===== config.mk =====
export PLATFORM = asap7
export DESIGN_NAME = debug_hex_rx_flat
export DESIGN_NICKNAME = d
export VERILOG_FILES = /design/src/rtl/debug_hex_rx_if.sv /design/src/rtl/debug_hex_rx.sv /design/src/flat_wrapper.sv
export SDC_FILE = /design/constraint.sdc
export NUM_CORES = 1
export LEC_CHECK = 0
export ABC_AREA = 1
export BUFFER_PORTS_ARGS = -buffer_cell BUFx4_ASAP7_75t_R
export CAP_MARGIN = 15
export CELL_PAD_IN_SITES_DETAIL_PLACEMENT = 2
export CELL_PAD_IN_SITES_GLOBAL_PLACEMENT = 2
export CORE_ASPECT_RATIO = 1.5
export CORE_MARGIN = 1
export CORE_UTILIZATION = 39
export CORNER = BC
export DETAILED_ROUTE_END_ITERATION = 8
export PLACE_DENSITY = 0.84
export REMOVE_ABC_BUFFERS = 1
export SETUP_SLACK_MARGIN = 50.0
export SLEW_MARGIN = 10
export SYNTH_ARGS = -nofsm -noshare
export SYNTH_HDL_FRONTEND = slang
export SYNTH_SLANG_ARGS = --single-unit

===== constraint.sdc =====
# times in ps, capacitances in fF
create_clock -name clk -period 230 [get_ports clk]
set_clock_uncertainty 15 [all_clocks]
set_input_delay 0 -clock clk [delete_from_list [all_inputs] [get_ports clk]]
set_output_delay 0 -clock clk [all_outputs]
set_load 1 [all_outputs]

===== src/rtl/debug_hex_rx_if.sv =====
// rtl/debug_hex_rx_if.sv - byte-in / word-out bundle for debug_hex_rx
// Echo signals exist only when DEBUG_HEX_RX_ECHO_EN is defined.
interface debug_hex_rx_if;
  logic        rx_valid;
  logic [7:0]  rx_data;
  logic        word_valid;
  logic [31:0] word_data;
  logic        err;
  logic [1:0]  err_code;
  logic        busy;
`ifdef DEBUG_HEX_RX_ECHO_EN
  logic        uart_tx_start;
  logic [7:0]  uart_tx_data;
  logic        uart_tx_busy;
`endif

  modport slave (
    input  rx_valid, rx_data,
`ifdef DEBUG_HEX_RX_ECHO_EN
    input  uart_tx_busy,
    output uart_tx_start, uart_tx_data,
`endif
    output word_valid, word_data, err, err_code, busy
  );

  modport master (
    output rx_valid, rx_data,
`ifdef DEBUG_HEX_RX_ECHO_EN
    output uart_tx_busy,
    input  uart_tx_start, uart_tx_data,
`endif
    input  word_valid, word_data, err, err_code, busy
  );
endinterface


===== src/rtl/debug_hex_rx.sv =====
// rtl/debug_hex_rx.sv - ASCII hex line parser producing 32-bit words
// Optional byte echo to a UART transmitter under DEBUG_HEX_RX_ECHO_EN.
module debug_hex_rx (
  input  logic           clk,
  input  logic           rst,
  debug_hex_rx_if.slave  bus
);

  typedef enum logic [1:0] {
    ST_IDLE    = 2'd0,
    ST_DIGITS  = 2'd1,
    ST_DISCARD = 2'd2
  } state_e;

  state_e      state_q, state_d;
  logic [31:0] acc_q, acc_d;
  logic [3:0]  cnt_q, cnt_d;
  logic        word_valid_q, word_valid_d;
  logic [31:0] word_data_q, word_data_d;
  logic        err_q, err_d;
  logic [1:0]  err_code_q, err_code_d;
  logic        busy_q, busy_d;

  logic        is_digit, is_term;
  logic [3:0]  nib;

  // Letters A-F / a-f have low nibble 1..6, so +9 gives 10..15.
  always_comb begin
    is_digit = 1'b0;
    nib      = 4'd0;
    if (bus.rx_data >= 8'h30 && bus.rx_data <= 8'h39) begin
      is_digit = 1'b1;
      nib      = bus.rx_data[3:0];
    end else if ((bus.rx_data >= 8'h41 && bus.rx_data <= 8'h46) ||
                 (bus.rx_data >= 8'h61 && bus.rx_data <= 8'h66)) begin
      is_digit = 1'b1;
      nib      = bus.rx_data[3:0] + 4'd9;
    end
    is_term = (bus.rx_data == 8'h0D) || (bus.rx_data == 8'h0A);
  end

  always_ff @(posedge clk) begin
    if (rst) begin
      state_q      <= ST_IDLE;
      acc_q        <= 32'd0;
      cnt_q        <= 4'd0;
      word_valid_q <= 1'b0;
      word_data_q  <= 32'd0;
      err_q        <= 1'b0;
      err_code_q   <= 2'd0;
      busy_q       <= 1'b0;
    end else begin
      state_q      <= state_d;
      acc_q        <= acc_d;
      cnt_q        <= cnt_d;
      word_valid_q <= word_valid_d;
      word_data_q  <= word_data_d;
      err_q        <= err_d;
      err_code_q   <= err_code_d;
      busy_q       <= busy_d;
    end
  end

  always_comb begin
    state_d = state_q;
    if (bus.rx_valid) begin
      case (state_q)
        ST_IDLE:    if (is_digit) state_d = ST_DIGITS;
                    else if (!is_term) state_d = ST_DISCARD;
        ST_DIGITS:  if (is_digit) begin
                      if (cnt_q == 4'd8) state_d = ST_DISCARD;
                    end else if (is_term) state_d = ST_IDLE;
                    else state_d = ST_DISCARD;
        ST_DISCARD: if (is_term) state_d = ST_IDLE;
        default:    state_d = ST_IDLE;
      endcase
    end
  end

  always_comb begin
    acc_d        = acc_q;
    cnt_d        = cnt_q;
    word_valid_d = 1'b0;
    word_data_d  = word_data_q;
    err_d        = 1'b0;
    err_code_d   = err_code_q;
    busy_d       = (state_d != ST_IDLE);
    if (bus.rx_valid) begin
      case (state_q)
        ST_IDLE: begin
          if (is_digit) begin
            acc_d = {28'd0, nib};
            cnt_d = 4'd1;
          end else if (!is_term) begin
            err_d      = 1'b1;
            err_code_d = 2'd1;
          end
        end
        ST_DIGITS: begin
          if (is_digit) begin
            if (cnt_q == 4'd8) begin
              err_d      = 1'b1;
              err_code_d = 2'd2;
            end else begin
              acc_d = {acc_q[27:0], nib};
              cnt_d = cnt_q + 4'd1;
            end
          end else if (is_term) begin
            word_valid_d = 1'b1;
            word_data_d  = acc_q;
            acc_d        = 32'd0;
            cnt_d        = 4'd0;
          end else begin
            err_d      = 1'b1;
            err_code_d = 2'd1;
          end
        end
        ST_DISCARD: begin
          if (is_term) begin
            acc_d = 32'd0;
            cnt_d = 4'd0;
          end
        end
        default: begin
          acc_d = 32'd0;
          cnt_d = 4'd0;
        end
      endcase
    end
  end

  assign bus.word_valid = word_valid_q;
  assign bus.word_data  = word_data_q;
  assign bus.err        = err_q;
  assign bus.err_code   = err_code_q;
  assign bus.busy       = busy_q;

`ifdef DEBUG_HEX_RX_ECHO_EN
  logic       buf_full_q, buf_full_d;
  logic [7:0] buf_data_q, buf_data_d;
  logic       tx_start_q, tx_start_d;
  logic [7:0] tx_data_q, tx_data_d;

  // Drain and load are exclusive: a byte arriving while full is dropped.
  always_comb begin
    buf_full_d = buf_full_q;
    buf_data_d = buf_data_q;
    tx_start_d = 1'b0;
    tx_data_d  = tx_data_q;
    if (buf_full_q && !bus.uart_tx_busy && !tx_start_q) begin
      tx_start_d = 1'b1;
      tx_data_d  = buf_data_q;
      buf_full_d = 1'b0;
    end else if (bus.rx_valid && !buf_full_q) begin
      buf_full_d = 1'b1;
      buf_data_d = bus.rx_data;
    end
  end

  always_ff @(posedge clk) begin
    if (rst) begin
      buf_full_q <= 1'b0;
      buf_data_q <= 8'd0;
      tx_start_q <= 1'b0;
      tx_data_q  <= 8'd0;
    end else begin
      buf_full_q <= buf_full_d;
      buf_data_q <= buf_data_d;
      tx_start_q <= tx_start_d;
      tx_data_q  <= tx_data_d;
    end
  end

  assign bus.uart_tx_start = tx_start_q;
  assign bus.uart_tx_data  = tx_data_q;
`endif

endmodule


===== src/flat_wrapper.sv =====
// flat-port wrapper written by rule: the top's interface ports become plain ports
module debug_hex_rx_flat 
  (clk, rst, bus_rx_valid, bus_rx_data, bus_word_valid, bus_word_data, bus_err, bus_err_code, bus_busy);
  debug_hex_rx_if bus_i ();
  input  logic clk;
  input  logic rst;
  input wire logic [$bits(bus_i.rx_valid)-1:0] bus_rx_valid;
  input wire logic [$bits(bus_i.rx_data)-1:0] bus_rx_data;
  output wire logic [$bits(bus_i.word_valid)-1:0] bus_word_valid;
  output wire logic [$bits(bus_i.word_data)-1:0] bus_word_data;
  output wire logic [$bits(bus_i.err)-1:0] bus_err;
  output wire logic [$bits(bus_i.err_code)-1:0] bus_err_code;
  output wire logic [$bits(bus_i.busy)-1:0] bus_busy;
  assign bus_i.rx_valid = bus_rx_valid;
  assign bus_i.rx_data = bus_rx_data;
  assign bus_word_valid = bus_i.word_valid;
  assign bus_word_data = bus_i.word_data;
  assign bus_err = bus_i.err;
  assign bus_err_code = bus_i.err_code;
  assign bus_busy = bus_i.busy;
  debug_hex_rx u_core (.clk(clk), .rst(rst), .bus(bus_i));
endmodule

===== asap7_excerpts/config.mk =====
# From asap7/config.mk (excerpt)
# The design's config.mk overrides what is set with ?=.
export DONT_USE_CELLS          = *x1p*_ASAP7* *xp*_ASAP7*
export DONT_USE_CELLS          += SDF* ICG*
export PLACE_DENSITY ?= 0.60
export MIN_ROUTING_LAYER       ?= M2
export MIN_CLK_ROUTING_LAYER   ?= M4
export MAX_ROUTING_LAYER       ?= M7

===== asap7_excerpts/tech.lef =====
# From asap7/lef/asap7_tech_1x_201209.lef (excerpt)
LAYER M1
  TYPE ROUTING ;
  DIRECTION VERTICAL ;
  PITCH 0.036 ;
  WIDTH 0.018 ;
END M1
LAYER M2
  TYPE ROUTING ;
  DIRECTION HORIZONTAL ;
  WIDTH 0.018 ;
  PITCH 0.045 0.036 ;
END M2
LAYER M3
  TYPE ROUTING ;
  DIRECTION VERTICAL ;
  PITCH 0.036 ;
  WIDTH 0.018 ;
END M3
LAYER M4
  TYPE ROUTING ;
  DIRECTION HORIZONTAL ;
  PITCH 0.048 ;
  WIDTH 0.024 ;
END M4
LAYER M5
  TYPE ROUTING ;
  DIRECTION VERTICAL ;
  PITCH 0.048 ;
  WIDTH 0.024 ;
END M5
LAYER M6
  TYPE ROUTING ;
  DIRECTION HORIZONTAL ;
  PITCH 0.064 ;
  WIDTH 0.032 ;
END M6
LAYER M7
  TYPE ROUTING ;
  DIRECTION VERTICAL ;
  PITCH 0.064 ;
  WIDTH 0.032 ;
  TYPE ROUTING ;
  DIRECTION VERTICAL ;
END M7
# From asap7/lef/asap7sc7p5t_28_R_1x_220121a.lef (excerpt)
SITE asap7sc7p5t
  CLASS CORE ;
  SIZE 0.054 BY 0.270 ;
END asap7sc7p5t

===== asap7_excerpts/setRC.tcl =====
# From asap7/setRC.tcl (excerpt)
# Resistance in kohm and capacitance in fF, per um of wire. Final timing uses extracted values instead.
set_layer_rc -layer M2 -resistance 4.62311E-02 -capacitance 1.84542E-01
set_layer_rc -layer M3 -resistance 3.63251E-02 -capacitance 1.53955E-01
set_layer_rc -layer M4 -resistance 2.03083E-02 -capacitance 1.89434E-01
set_layer_rc -layer M5 -resistance 1.93005E-02 -capacitance 1.71593E-01
set_layer_rc -layer M6 -resistance 1.18619E-02 -capacitance 1.76146E-01
set_layer_rc -layer M7 -resistance 1.25311E-02 -capacitance 1.47030E-01
set_wire_rc -signal -resistance 3.23151E-02 -capacitance 1.73323E-01
set_wire_rc -clock -resistance 5.13971E-02 -capacitance 1.44549E-01

===== asap7_excerpts/cells.lib =====
/* Parts of the Liberty data used for synthesis and timing (excerpt, values as in the source).
   Cells: for some kinds of gate, the type with the most instances after synthesis of the first run.
   Some cells of the worst setup path after synthesis of the first run are included. Some of that
   path's arcs have their delay table, with only the index points near the path's slews and loads.
   Further tables are examples, with their first few index points only. All files have the units and
   conditions of the first. Other cells, attributes and tables are omitted. */
/* asap7/lib/NLDM/asap7sc7p5t_INVBUF_RVT_FF_nldm_220122.lib.gz */
library (asap7sc7p5t_INVBUF_RVT_FF_nldm_211120) {
  delay_model : table_lookup;
  capacitive_load_unit (1,ff);
  leakage_power_unit : "1pW";
  time_unit : "1ps";
  voltage_unit : "1V";
  nom_temperature : 0;
  nom_voltage : 0.77;
  operating_conditions (PVT_0P77V_0C) {
    process : 1;
    temperature : 0;
    voltage : 0.77;
  }
  lu_table_template (delay_template_7x7_x1) {
    variable_1 : input_net_transition;
    variable_2 : total_output_net_capacitance;
  }
  cell (INVx1_ASAP7_75t_R) {
    area : 0.04374;
    leakage_power () {
      value : 32.6162;
    }
    pin (Y) {
      direction : output;
      function : "!A";
      max_capacitance : 46.08;
    }
    pin (A) {
      direction : input;
      capacitance : 0.683716;
      rise_capacitance : 0.683678;
      fall_capacitance : 0.683716;
    }
  }
  cell (INVx2_ASAP7_75t_R) {
    area : 0.05832;
    pin (Y) {
      direction : output;
      function : "!A";
      max_capacitance : 92.16;
      timing () {
        related_pin : "A";
        timing_sense : negative_unate;
        timing_type : combinational;
        cell_fall (delay_template_7x7_x1) {
          index_1 ("10, 20, 40");
          index_2 ("2.88, 5.76, 11.52");
          values ( \
            "7.70026, 11.1566, 17.8942", \
            "9.84565, 14.151, 21.0103", \
            "12.6278, 18.3764, 26.9845" \
          );
        }
      }
    }
    pin (A) {
      direction : input;
      capacitance : 1.32045;
      rise_capacitance : 1.31949;
      fall_capacitance : 1.32045;
    }
  }
}
/* asap7/lib/NLDM/asap7sc7p5t_OA_RVT_FF_nldm_211120.lib.gz */
library (asap7sc7p5t_OA_RVT_FF_nldm_211120) {
  lu_table_template (delay_template_7x7_x1) {
    variable_1 : input_net_transition;
    variable_2 : total_output_net_capacitance;
  }
  cell (OAI21x1_ASAP7_75t_R) {
    area : 0.11664;
    leakage_power () {
      value : 91.5746;
    }
    pin (Y) {
      direction : output;
      function : "(!A1 * !A2) + (!B)";
      max_capacitance : 46.08;
      timing () {
        related_pin : "A2";
        timing_sense : negative_unate;
        timing_type : combinational;
        cell_fall (delay_template_7x7_x1) {
          index_1 ("10, 20");
          index_2 ("0.72, 1.44");
          values ( \
            "7.03989, 8.62288", \
            "8.36556, 10.1542" \
          );
        }
      }
    }
    pin (A1) {
      direction : input;
      capacitance : 1.23921;
      rise_capacitance : 1.23921;
      fall_capacitance : 1.22492;
    }
    pin (A2) {
      direction : input;
      capacitance : 1.07892;
      rise_capacitance : 1.07761;
      fall_capacitance : 1.07892;
    }
    pin (B) {
      direction : input;
      capacitance : 1.37889;
      rise_capacitance : 1.37827;
      fall_capacitance : 1.37889;
    }
  }
}
/* asap7/lib/NLDM/asap7sc7p5t_SIMPLE_RVT_FF_nldm_211120.lib.gz */
library (asap7sc7p5t_SIMPLE_RVT_FF_nldm_250407) {
  lu_table_template (delay_template_7x7) {
    variable_1 : input_net_transition;
    variable_2 : total_output_net_capacitance;
  }
  cell (AND3x2_ASAP7_75t_R) {
    area : 0.10206;
    pin (Y) {
      direction : output;
      function : "(A * B * C)";
      max_capacitance : 92.16;
      timing () {
        related_pin : "A";
        timing_sense : positive_unate;
        timing_type : combinational;
        cell_rise (delay_template_7x7) {
          index_1 ("20, 40");
          index_2 ("1.44, 2.88");
          values ( \
            "23.8646, 26.776", \
            "28.2914, 31.2559" \
          );
        }
      }
    }
    pin (A) {
      direction : input;
      capacitance : 0.654126;
      rise_capacitance : 0.653265;
      fall_capacitance : 0.654126;
    }
    pin (B) {
      direction : input;
      capacitance : 0.612335;
      rise_capacitance : 0.612335;
      fall_capacitance : 0.60135;
    }
    pin (C) {
      direction : input;
      capacitance : 0.645518;
      rise_capacitance : 0.645518;
      fall_capacitance : 0.633676;
    }
  }
  cell (NOR3x1_ASAP7_75t_R) {
    area : 0.16038;
    pin (Y) {
      direction : output;
      function : "(!A * !B * !C)";
      max_capacitance : 46.08;
      timing () {
        related_pin : "C";
        timing_sense : negative_unate;
        timing_type : combinational;
        cell_fall (delay_template_7x7) {
          index_1 ("10, 20");
          index_2 ("0.72, 1.44");
          values ( \
            "10.9553, 12.8397", \
            "13.9144, 15.9371" \
          );
        }
      }
    }
    pin (A) {
      direction : input;
      capacitance : 1.43523;
      rise_capacitance : 1.43523;
      fall_capacitance : 1.43052;
    }
    pin (B) {
      direction : input;
      capacitance : 1.39649;
      rise_capacitance : 1.34722;
      fall_capacitance : 1.39649;
    }
    pin (C) {
      direction : input;
      capacitance : 1.3572;
      rise_capacitance : 1.30257;
      fall_capacitance : 1.3572;
    }
  }
}
/* asap7/lib/NLDM/asap7sc7p5t_SEQ_RVT_FF_nldm_220123.lib */
library (asap7sc7p5t_SEQ_RVT_FF_nldm_220123) {
  lu_table_template (delay_template_7x7) {
    variable_1 : input_net_transition;
    variable_2 : total_output_net_capacitance;
  }
  power_lut_template (passive_power_template_7x1) {
    variable_1 : input_transition_time;
  }
  cell (DFFHQNx1_ASAP7_75t_R) {
    area : 0.2916;
    leakage_power () {
      value : 150.698;
    }
    pin (QN) {
      direction : output;
      function : "IQN";
      max_capacitance : 46.08;
      timing () {
        related_pin : "CLK";
        timing_sense : non_unate;
        timing_type : rising_edge;
        cell_rise (delay_template_7x7) {
          index_1 ("5, 10");
          index_2 ("1.44, 2.88, 5.76");
          values ( \
            "37.0862, 42.5329, 51.6495", \
            "38.6193, 44.0722, 53.2093" \
          );
        }
      }
    }
    pin (CLK) {
      direction : input;
      capacitance : 0.52201;
      rise_capacitance : 0.517449;
      fall_capacitance : 0.52201;
      internal_power () {
        when : "(!D * !QN)";
        fall_power (passive_power_template_7x1) {
          index_1 ("5, 10, 20");
          values ( \
            "0.729938, 0.724046, 0.718802" \
          );
        }
      }
    }
    pin (D) {
      direction : input;
      capacitance : 0.62135;
      rise_capacitance : 0.62135;
      fall_capacitance : 0.619256;
    }
    ff (IQN,IQNN) {
      clocked_on : "CLK";
      next_state : "!D";
    }
  }
}

# --- Yosys cells after proc, flatten, opt, wreduce, memory -nomap -nowiden ---
# Cells that the tools add are included.
# W data, S select, Z words.
word_totals:
  reg_bits: 75
  output_inout_bits: 37
  wordCells: 74
classes:
  add_sub_neg: 2
  order_cmp: 6
  n_eq_ne: 9
  muxes: 33
  n_bitwise: 3
  n_reduce_logical: 13
op_table:
  columns: ["op", "n"]
  rows:
  - ["$mux W32", 4]
  - ["$pmux W32 S3", 1]
  - ["$mux W4", 6]
  - ["$mux W2", 11]
  - ["$eq A8 B4 Y1 const B", 2]
  - ["$ge A8 B7 Y1 const B", 2]
  - ["$le A8 B7 Y1 const B", 2]
  - ["$pmux W4 S3", 1]
  - ["$ge A8 B6 Y1 const B", 1]
  - ["$le A8 B6 Y1 const B", 1]
  - ["$reduce_and A4 Y1", 2]
  - ["$mux W1", 7]
  - ["$ne A3 B3 Y1 const B", 2]
  - ["$pmux W2 S3", 1]
  - ["$add A4 B1 Y4 const B", 1]
  - ["$add A4 B4 Y4 const B", 1]
  - ["$eq A4 B4 Y1 const B", 1]
  - ["$pmux W2 S2", 1]
  - ["$reduce_bool A2 Y1", 2]
  - ["$reduce_or A4 Y1", 1]
  - ["$logic_and A1 B1 Y1", 3]
  - ["$not A1 Y1", 3]
  - ["$reduce_and A3 Y1", 1]
  - ["$eq A2 B1 Y1 const B", 1]
  - ["other kinds (7)", 8]

# --- Longest topological paths before layout ---
# Gate-level depths: netlist of the first run.
depth:
  ltp_word: 9
  depth_mapped: 11
  depth_no_buf: 8

# --- Worst setup path after synthesis of the first run ---
# Ideal clock, no wire load.
synth_timing:
  kind: "register to register"
  start: "reg u_core.state_q[1]"
  end: "reg u_core.acc_q[2]"
  setup_time_ps: 14.0
  t_arrival_ps: 195.0
  path_slack_ps: 6.0
  path_stages_with_launch: 9
  n_path_buf: 1
  path_cell_list: "DFFHQNx1 > INVx2 > NOR2x1 > AND3x2 > NOR3x1 > OAI21x1 > BUFx6f > OAI21x1 > AOI21x1"
synth_via:
  elab_chain_len: 3
synth_rtl:
  columns: ["item", "line_no", "text"]
  rows:
  - ["from (decl)", "debug_hex_rx.sv:15", "state_e state_q, state_d;"]
  - ["from (signal assigned)", "debug_hex_rx.sv:53", "state_q <= state_d;"]
  - ["$eq A2 B1 Y1 or $logic_not A2 Y1 (tied branches)", "debug_hex_rx.sv:89", "case (state_q)"]
  - ["$ne A3 B3 Y1 (no source line) or $ne A2 B1 Y1 (tied branches)", null, null]
  - ["$reduce_and A3 Y1 (no source line)", null, null]
  - ["to (signal assigned)", "debug_hex_rx.sv:45", "acc_q <= 32'd0;"]
  - ["to (signal assigned)", "debug_hex_rx.sv:54", "acc_q <= acc_d;"]
  - ["to (decl)", "debug_hex_rx.sv:16", "logic [31:0] acc_q, acc_d;"]
# Several ways; a longest one is shown, not always the timed one.
# A chain may end at the register's enable or synchronous reset.

# --- Worst setup path in the final report of the first run ---
layout_timing:
  start: "reg u_core.state_q[1]"
  end: "reg u_core.word_data_q[23], in the netlist u_core.bus.word_data[23]"
layout_via:
  elab_chain_len: 2
layout_rtl:
  columns: ["item", "line_no", "text"]
  rows:
  - ["$eq A2 B1 Y1", "debug_hex_rx.sv:89", null]
  - ["$reduce_and A4 Y1 (no source line)", null, null]
  - ["to (signal assigned)", "debug_hex_rx.sv:57", "word_data_q <= word_data_d;"]
  - ["to (decl)", "debug_hex_rx.sv:19", "logic [31:0] word_data_q, word_data_d;"]
# No other way between the ends.

# --- The excerpt's cells in the synthesized netlist of the first run ---
synth_cell_usage:
  columns: ["cell_type", "n", "total_area_um2"]
  rows:
  - ["INVx1", 89, 3.893]
  - ["DFFHQNx1", 75, 21.870]
  - ["OAI21x1", 54, 6.299]
  - ["NOR3x1", 4, 0.642]
  - ["INVx2", 2, 0.117]
  - ["AND3x2", 1, 0.102]
  - ["other types (21)", 234, 26.594]
  - ["all cells", 459, 59.516]

# --- Worst setup path after synthesis of the first run, arc by arc ---
# Ideal clock, no wire load.
synth_path_start:
  kind: "register to register"
  launch_clock_arrival_ps: 0.0
synth_arcs:
  columns: ["cell_type", "arc", "edges", "in_slew_ps", "load_fF", "arc_delay_ps"]
  rows:
  - ["DFFHQNx1", "CLK -> QN", "rise -> rise", 0.0, 4.05, 44.7]
  - ["INVx2", "A -> Y", "rise -> fall", 32.5, 5.48, 16.3]
  - ["NOR2x1", "B -> Y", "fall -> rise", 20.3, 2.72, 15.9]
  - ["AND3x2", "A -> Y", "rise -> rise", 21.6, 1.99, 25.3]
  - ["NOR3x1", "C -> Y", "rise -> fall", 12.1, 1.08, 12.5]
  - ["OAI21x1", "A2 -> Y", "fall -> rise", 18.1, 10.73, 36.4]
  - ["BUFx6f", "A -> Y", "rise -> rise", 67.0, 10.78, 26.3]
  - ["OAI21x1", "A2 -> Y", "rise -> fall", 15.6, 1.09, 8.7]
  - ["AOI21x1", "A2 -> Y", "fall -> rise", 12.4, 0.62, 8.9]
synth_path_end:
  t_arrival_ps: 195.0
  required_time_ps: 201.0
  path_slack_ps: 6.0

==> results.toml, run 1 <==
[finish]
fill_cells = 958
fin_cells = 653
design_area_um2 = 71.8
drive_gt1_share_pct = 31.1
diodes = 0
utilization_pct = 48.1
final_nets = 550
area_growth_pct = 20.6

[yosys]
syn-cell-area_um2 = 59.5
ys_seq_area_share_pct = 36.7
yosysMostFrequentCell = "INVx1"
synth_area_leader_cell = "DFFHQNx1"
synth_common_cells = "89 x INVx1, 75 x DFFHQNx1, 54 x OAI21x1"
synthCells = 459
syn_area_per_cell_um2 = 0.130
async_flop_share_pct = 0
yosysWarnings = 1
synth-main-ff-cell = "DFFHQNx1"
ys_ff_latch = 75
synth_cell_types = 27
ys_top_cells_by_area = "DFFHQNx1 37%, OAI21x1 11%, AOI21x1 9.4%"
yosysTopAreaCellShare_pct = 36.7

[flow_run]
drv_cap = 0

[floorplanning]
core_area_um2 = 149
chipHeight_um = 17.1
dieArea_um2 = 207
rows = 55
io_pins = 48
start_util_pct = 39.9
die_w_um = 12.1

[setup_path]
cp-end-kind = "flop"
cp_data_required_time_ps = 250
crit_slowest_cell = "DFFHQNx1"
startpoint_type = "flop"
cp_max_fo = 23
critPathKind = "flop to flop"
slowest_delay_ps = 43
cp_cell_sequence = "INVx2 -> NOR2x2 -> BUFx3 -> INVx2 -> OR3x2 -> BUFx6f -> BUFx12f -> AOI211x1"
worstPathArrival_ps = 216
cp_common_cell = "INVx2"

[min_path]
hold_path.class = "input port to flop"

[sta]
hold_ws_ps = 1.38
clock.fmax_mhz = 5100
drv_slew = 0
setup_viol_count_final = 0
rsz0062_at_grt = "yes"
fin_crit_ps = 196
fin_crit_sh_pct = 85.2
relSlewSlack_pct = 71.4
worst_pin_slew_ps = 91.4
hold_viol_final = 0
layout_setup_ws_ps = 34.1
tns_ps = 0

[clock_network]
cts_max_level = 3
clock-sinks = 75
cts_buffer_depth = 2
clkSlewWorstSetupHoldPaths_ps = 18
clkLatencyLatePin_ps = 47
numCtsBuffers = 9
cts_tree = "done"
ctsRootBufferMaster = "BUFx4"

[routing]
drtIter0Drc = 47
dr_total_vias = 3791
drc = 0
wl_per_cell_um = 1.83
avgViaCountPerCell = 5.81
routed_wirelength_mm = 1.20
antenna_left = 0
first_pass_iters = 2

[global_route]
grt_use_total_pct = 7.30
grt_pass1_wl_mm = 2.00
grt_pass1_vias = 4109
grt_max_degree = 30
overflow = 0

[power]
total_power_mw = 1.02
ir_drop_v = 0.00449
power.density_mw_per_mm2 = 14200
power.leakage_nw = 46.1

[placed_design]
gp_congestion = 0.481
hpwl_um = 816
place_area_um2 = 65.3
dpl_worst_slack_ps = 13.7
dp.cells = 599
port-buffer-count = 47

[outcome]
status = "complete, no violations"
-- critical path: cells and delay by family, from the launching register on --
family | cells | cell delay, ps
buf+inv | 5 | 62
flops | 1 | 43
compound gates | 1 | 14
simple gates | 2 | 38
-- flip-flops by register name, summed over array words and instances (netlist names) --
name / flops
u_core.bus.busy: 1
u_core.bus.err: 1
u_core.bus.word_valid: 1
u_core.state_q: 2
u_core.acc_q: 32
u_core.bus.err_code: 2
u_core.bus.word_data: 32
u_core.cnt_q: 4
-- final timing paths --
kind / from / endpoint / slack, ps / cells after the start
setup reg to reg: u_core.state_q[1] / u_core.bus.word_data[23] / 34 / 8
hold reg to reg: u_core.bus.word_data[31] / u_core.bus.word_data[31] / 25 / 1
hold / removal: bus_rx_data[4] / u_core.bus.err / 1 / 5
setup / recovery: u_core.state_q[1] / u_core.bus.word_data[23] / 34 / 8
-- timing repair --
item	4_1_cts	5_1_grt
endpoints found under the setup margin	70	72
hold buffers	21	0
resized for setup	24	6
hold endpoints to repair	34	0
setup buffers	12	1
pin swaps	2	5
cloned	5	0
-- layout by cell type (no fill, tap or decap), types with 2 or more instances in the layout --
cell,netlist,final
AND2x2,5,5
AND3x1,5,4
AO21x1,2,2
AOI211x1,31,31
AOI21x1,48,48
BUFx12,0,3
BUFx12f,4,5
BUFx2,11,22
BUFx3,6,14
BUFx4,0,56
BUFx4f,0,2
BUFx6f,10,11
DFFHQNx1,75,75
INVx1,89,87
INVx2,2,4
NAND2x1,18,18
NAND2x2,2,2
NAND3x1,4,4
NOR2x1,49,46
NOR2x2,0,3
NOR3x1,4,4
OA21x2,3,3
OAI21x1,54,54
OR2x2,30,30
-- report_power, final --
group          switching, mW  leakage, nW  internal (mW)  total (mW)
clock network          0.179         1.59          0.197       0.376
registers            0.00213         12.3          0.494       0.496
logic                 0.0920         32.2         0.0542       0.146
-- layer usage --
| metal | global-route usage [%] | vias up | wire (µm) |
|---|---|---|---|
| M7 | 0 | - | 0 |
| M6 | 0 | 0 | 0 |
| M5 | 1.87 | 0 | 22 |
| M4 | 1.52 | 27 | 33 |
| M3 | 17.2 | 83 | 698 |
| M2 | 14.3 | 2077 | 442 |
| M1 | - | 1604 | - |
-- area by class of cell --
type / instances / area [µm²] / share of cell area, %
well taps: 110 / 3.21 / 4.47
repair buffers: 100 / 10.7 / 14.8
multi-input cells: 262 / 30.1 / 41.9
clock inverters: 2 / 0.175 / 0.244
inverters: 91 / 4.04 / 5.63
flip-flops and latches: 75 / 21.9 / 30.5
clock buffers: 13 / 1.74 / 2.42
-- cells by family after synthesis --
kind of cell / after synthesis / synth area share (%)
flops: 75 / 36.7
xor+xnor: 2 / 0.539
compound gates: 138 / 29.9
buf+inv: 122 / 13.2
simple gates: 122 / 19.6
Note: power is estimated with default switching activity, not from simulation.
==> run 2: changes to the inputs <==
--- a/config.mk
+++ b/config.mk
@@ -8,14 +8,12 @@
 export ABC_AREA = 1
 export BUFFER_PORTS_ARGS = -buffer_cell BUFx4_ASAP7_75t_R
 export CAP_MARGIN = 15
-export CELL_PAD_IN_SITES_DETAIL_PLACEMENT = 2
-export CELL_PAD_IN_SITES_GLOBAL_PLACEMENT = 2
 export CORE_ASPECT_RATIO = 1.5
 export CORE_MARGIN = 1
-export CORE_UTILIZATION = 39
+export CORE_UTILIZATION = 50
 export CORNER = BC
 export DETAILED_ROUTE_END_ITERATION = 8
-export PLACE_DENSITY = 0.84
+export PLACE_DENSITY = 0.74
 export REMOVE_ABC_BUFFERS = 1
 export SETUP_SLACK_MARGIN = 50.0
 export SLEW_MARGIN = 10
==> run 2 against run 1 <==
  * Maximum frequency hardly changed
  * Sequential power about the same
  * Design area about the same
  * Setup slack got worse by 0.14 ps
  * Highest routed layer unchanged
  * First-iteration DRC count is the same
  * Critical endpoint is now u_core.acc_q[2]
  * Final cell count fell by 1.7%
  * Largest cell class unchanged
==> results.toml, run 2 (synthesis results as in run 1) <==
[outcome]
status = "complete, no violations"

[placed_design]
hpwl_um = 667
gp_congestion = 0.516
port-buffer-count = 47
place_area_um2 = 64.8

[sta]
fin_crit_ps = 196
relSlewSlack_pct = 63.8
setup_viol_count_final = 0
worst_pin_slew_ps = 116
hold_viol_final = 0
drv_slew = 0
clock.fmax_mhz = 5100
tns_ps = 0
fin_crit_sh_pct = 85.2
hold_ws_ps = 2.96
rsz0062_at_grt = "yes"

[finish]
diodes = 0
final_nets = 551
final_common_cell = "INVx1"
final_cell_mix = "88 x INVx1, 75 x DFFHQNx1, 57 x BUFx4"
area_growth_pct = 20.6
design_area_um2 = 71.8
drive_gt1_share_pct = 30.7

[setup_path]
slowest_delay_ps = 43
r2r_end = "u_core.acc_q[2]"
r2r_setup_slack_ps = 34
crit_slowest_cell = "DFFHQNx1"
cp_cell_sequence = "INVx2 -> NOR2x2 -> AND3x4 -> NOR3x1 -> OAI21x1 -> BUFx6f -> BUFx12f -> OAI21x1 -> AOI21x1"
worstPathArrival_ps = 214
startpoint_type = "flop"
cp_data_required_time_ps = 248
reg2regPathDepth = 9
critPathKind = "flop to flop"
cp_max_fo = 6
rr_startpoint = "u_core.state_q[1]"
cp-end-kind = "flop"
cp_common_cell = "OAI21x1"

[routing]
drtIter0Drc = 47
antenna_left = 0
first_pass_iters = 3
drc = 0
dr_total_vias = 3701
routed_wirelength_um = 963
dr_wl_m3_um = 542
wl_m4_um = 50
wl_per_cell_um = 1.50
avgViaCountPerCell = 5.76
m2_length_um = 338

[floorplanning]
start_util_pct = 50.8
core_area_um2 = 117
chipHeight_um = 15.4
die_w_um = 10.9
io_pins = 48
rows = 49
dieArea_um2 = 168

[clock_network]
clock-sinks = 75
clkLatencyLatePin_ps = 46
numCtsBuffers = 9
cts_max_level = 3
ctsRootBufferMaster = "BUFx4"
clkSlewWorstSetupHoldPaths_ps = 17
cts_tree = "done"
cts_buffer_depth = 2

[power]
total_power_mw = 1.02
ir_drop_v = 0.00609
power.leakage_nw = 47.1
power.density_mw_per_mm2 = 14200

[min_path]
hold_path_depth = 6
min_from = "rst"
hold_end = "u_core.acc_q[19]"
hold_path.class = "input port to flop"

[global_route]
overflow = 0
grt_pass1_vias = 3746
grt_use_total_pct = 7.65
grt_pass1_wl_mm = 1.67
grt_max_degree = 33

[flow_run]
drv_cap = 0
## run 2: repair_timing
item,4_1_cts,5_1_grt
endpoints found under the hold margin,65,0
setup buffers,11,1
hold buffers,21,0
pin swaps,20,15
gates resized for setup,25,6
gates cloned,7,1
endpoints found under the setup margin,71,72
## run 2: final cells by class
type / count / area [µm²]
multi-input combinational: 262 / 30.0
sequential: 75 / 21.9
tap: 98 / 2.86
timing repair buffer: 101 / 11.1
clock buffer: 15 / 1.92
inverter: 91 / 4.02
fill: 610 / 45.4
## run 2: worst max path at each step
stage | from | endpoint | slack, ps | depth (start not counted)
after floorplan | u_core.state_q[1] | u_core.bus.word_data[0] | -132 | 5
after global placement | bus_rx_data[0] | u_core.acc_q[21] | 21 | 10
after detailed placement | bus_rx_data[0] | u_core.acc_q[21] | 19 | 10
after CTS | u_core.state_q[1] | u_core.acc_q[2] | 33 | 9
after global routing | u_core.state_q[1] | u_core.acc_q[2] | 30 | 9
final | u_core.state_q[1] | u_core.acc_q[2] | 34 | 9
## run 2: routing by layer
metal,track usage [%],vias up,share of wire [%]
M7,0,-,0
M6,0,0,0
M5,2.81,0,3.3
M4,1.96,35,5.2
M3,17.3,115,56
M2,14.8,1945,35
M1,-,1606,-
## run 2: stage by stage
| stage | utilization (%) | instances | setup slack [ps] |
|---|---|---|---|
| 6_report | 61.2 | 642 | 33.9 |
| 5_1_grt | 61.2 | 642 | 29.9 |
| 4_1_cts | 60.9 | 640 | 33.4 |
| 3_5_place_dp | 55.3 | 586 | 19.0 |
| 3_3_place_gp | 55.3 | 586 | 21.3 |
| 2_1_floorplan | - | 428 | -132 |
## run 2: critical path: cells and delay by family, from the launching register on
family	cells	cell delay [ps]
compound gates	3	32
buf+inv	3	45
flops	1	43
simple gates	3	45
## run 2: power breakdown
group / switching (mW) / internal [mW]
Sequential: 0.00205 / 0.495
Combinational: 0.0893 / 0.0555
Clock: 0.167 / 0.207
Total: 0.259 / 0.757
==> run 3: changes to the inputs <==
--- a/config.mk
+++ b/config.mk
@@ -13,6 +13,8 @@
 export CORE_UTILIZATION = 50
 export CORNER = BC
 export DETAILED_ROUTE_END_ITERATION = 8
+export HOLD_SLACK_MARGIN = 15.0
+export MAX_ROUTING_LAYER = M5
 export PLACE_DENSITY = 0.74
 export REMOVE_ABC_BUFFERS = 1
 export SETUP_SLACK_MARGIN = 50.0
==> run 3 against run 2 <==
  * Die area unchanged
  * Global-route usage increased by 2.9 points
  * Critical path depth shrank 1
  * Design area grew 3.4%
==> results.toml, run 3 (synthesis results as in run 1) <==
[floorplanning]
io_pins = 48
chipHeight_um = 15.4
die_w_um = 10.9
start_util_pct = 50.8
rows = 49
core_area_um2 = 117
dieArea_um2 = 168

[power]
ir_drop_v = 0.00350
power.leakage_nw = 49.7
power.density_mw_per_mm2 = 13100

[setup_path]
critPathKind = "flop to flop"
cp_data_required_time_ps = 250
cp-end-kind = "flop"
cp_max_fo = 7
startpoint_type = "flop"
worstPathArrival_ps = 218

[finish]
drive_gt1_share_pct = 35.3
diodes = 0
fin_cells = 668
multi_input_area_um2 = 30.5
final_common_cell = "INVx1"
area.sequential_um2 = 21.9
final_cell_mix = "87 x INVx1, 75 x DFFHQNx1, 57 x BUFx4"
final_nets = 576
utilization_pct = 63.3
area_growth_pct = 24.6
fill_cells = 618

[sta]
fin_crit_ps = 198
relSlewSlack_pct = 65.5
worst_pin_slew_ps = 110
layout_setup_ws_ps = 31.9
fin_crit_sh_pct = 86.1
setup_viol_count_final = 0
drv_slew = 0
hold_ws_ps = 16.7
tns_ps = 0
clock.fmax_mhz = 5050
rsz0062_at_grt = "yes"
hold_viol_final = 0

[routing]
antenna_left = 0
wl_m4_um = 41
dr_wl_m3_um = 606
routed_wirelength_mm = 1.07
drc = 0
m2_length_um = 388
wl_per_cell_um = 1.59
first_pass_iters = 3
avgViaCountPerCell = 5.83
dr_total_vias = 3892
drtIter0Drc = 38

[min_path]
hold_path.class = "input port to flop"

[global_route]
grt_pass1_wl_mm = 1.75
grt_pass1_vias = 3868
overflow = 0
grt_use_total_pct = 10.5
grt_max_degree = 33

[placed_design]
hpwl_um = 665
port-buffer-count = 47
gp_congestion = 0.540
dp.cells = 586
dpl_worst_slack_ps = 15.7

[clock_network]
cts_buffer_depth = 2
numCtsBuffers = 9
clkSlewWorstSetupHoldPaths_ps = 19
clock-sinks = 75
cts_max_level = 3
cts_tree = "done"
ctsRootBufferMaster = "BUFx4"
clkLatencyLatePin_ps = 47

[outcome]
status = "complete, no violations"

[flow_run]
drv_cap = 0
## run 3: worst paths after layout
kind,start,to,slack [ps],cells past startpoint
setup / recovery,u_core.cnt_q[1],u_core.acc_q[16],32,8
hold / removal,bus_rx_data[2],u_core.acc_q[2],17,8
setup reg to reg,u_core.cnt_q[1],u_core.acc_q[16],32,8
hold reg to reg,u_core.bus.word_data[30],u_core.bus.word_data[30],25,1
## run 3: where the power goes
group          internal, mW  switching, mW
clock                 0.138          0.182
sequential            0.494        0.00208
combinational        0.0652         0.0935
## run 3: critical path: stages, from the launching register on
cell and delay (ps):
DFFHQNx1 45, AND2x2 20, AND3x4 21, NOR3x1 12
OAI21x1 13, BUFx6f 21, BUFx12f 17, OAI21x1 8
AOI21x1 10
## run 3: final cells by class
| cell class | count | share of cell area [%] |
|---|---|---|
| tap | 98 | 3.85 |
| clock inverter | 3 | 0.334 |
| inverter | 91 | 5.44 |
| sequential | 75 | 29.5 |
| clock buffer | 13 | 1.81 |
| multi-input combinational | 263 | 41.1 |
| timing repair buffer | 125 | 18.0 |
## run 3: routing by layer
layer | part of all wire (%) | up-vias | track usage [%]
M2 | 36 | 2071 | 15.8
M5 | 2.7 | 0 | 2.66
M1 | - | 1659 | -
M6 | 0 | 0 | -
M3 | 57 | 129 | 18.8
M7 | 0 | - | -
M4 | 3.8 | 33 | 1.54
## run 3: timing repair
item,CTS,global route
pin swaps,33,11
endpoints found under the setup margin,71,60
hold endpoints to repair,75,0
hold buffers,38,0
setup buffers,8,5
gates cloned,12,3
gates resized for setup,45,10
## run 3: through the flow
stage	instance area [µm²]	power, mW
after floorplan	55.7	0.588
after CTS	73.1	0.973
after detailed placement	64.8	0.634
after global routing	74.2	0.995
final	74.2	0.975
after global placement	64.8	0.632
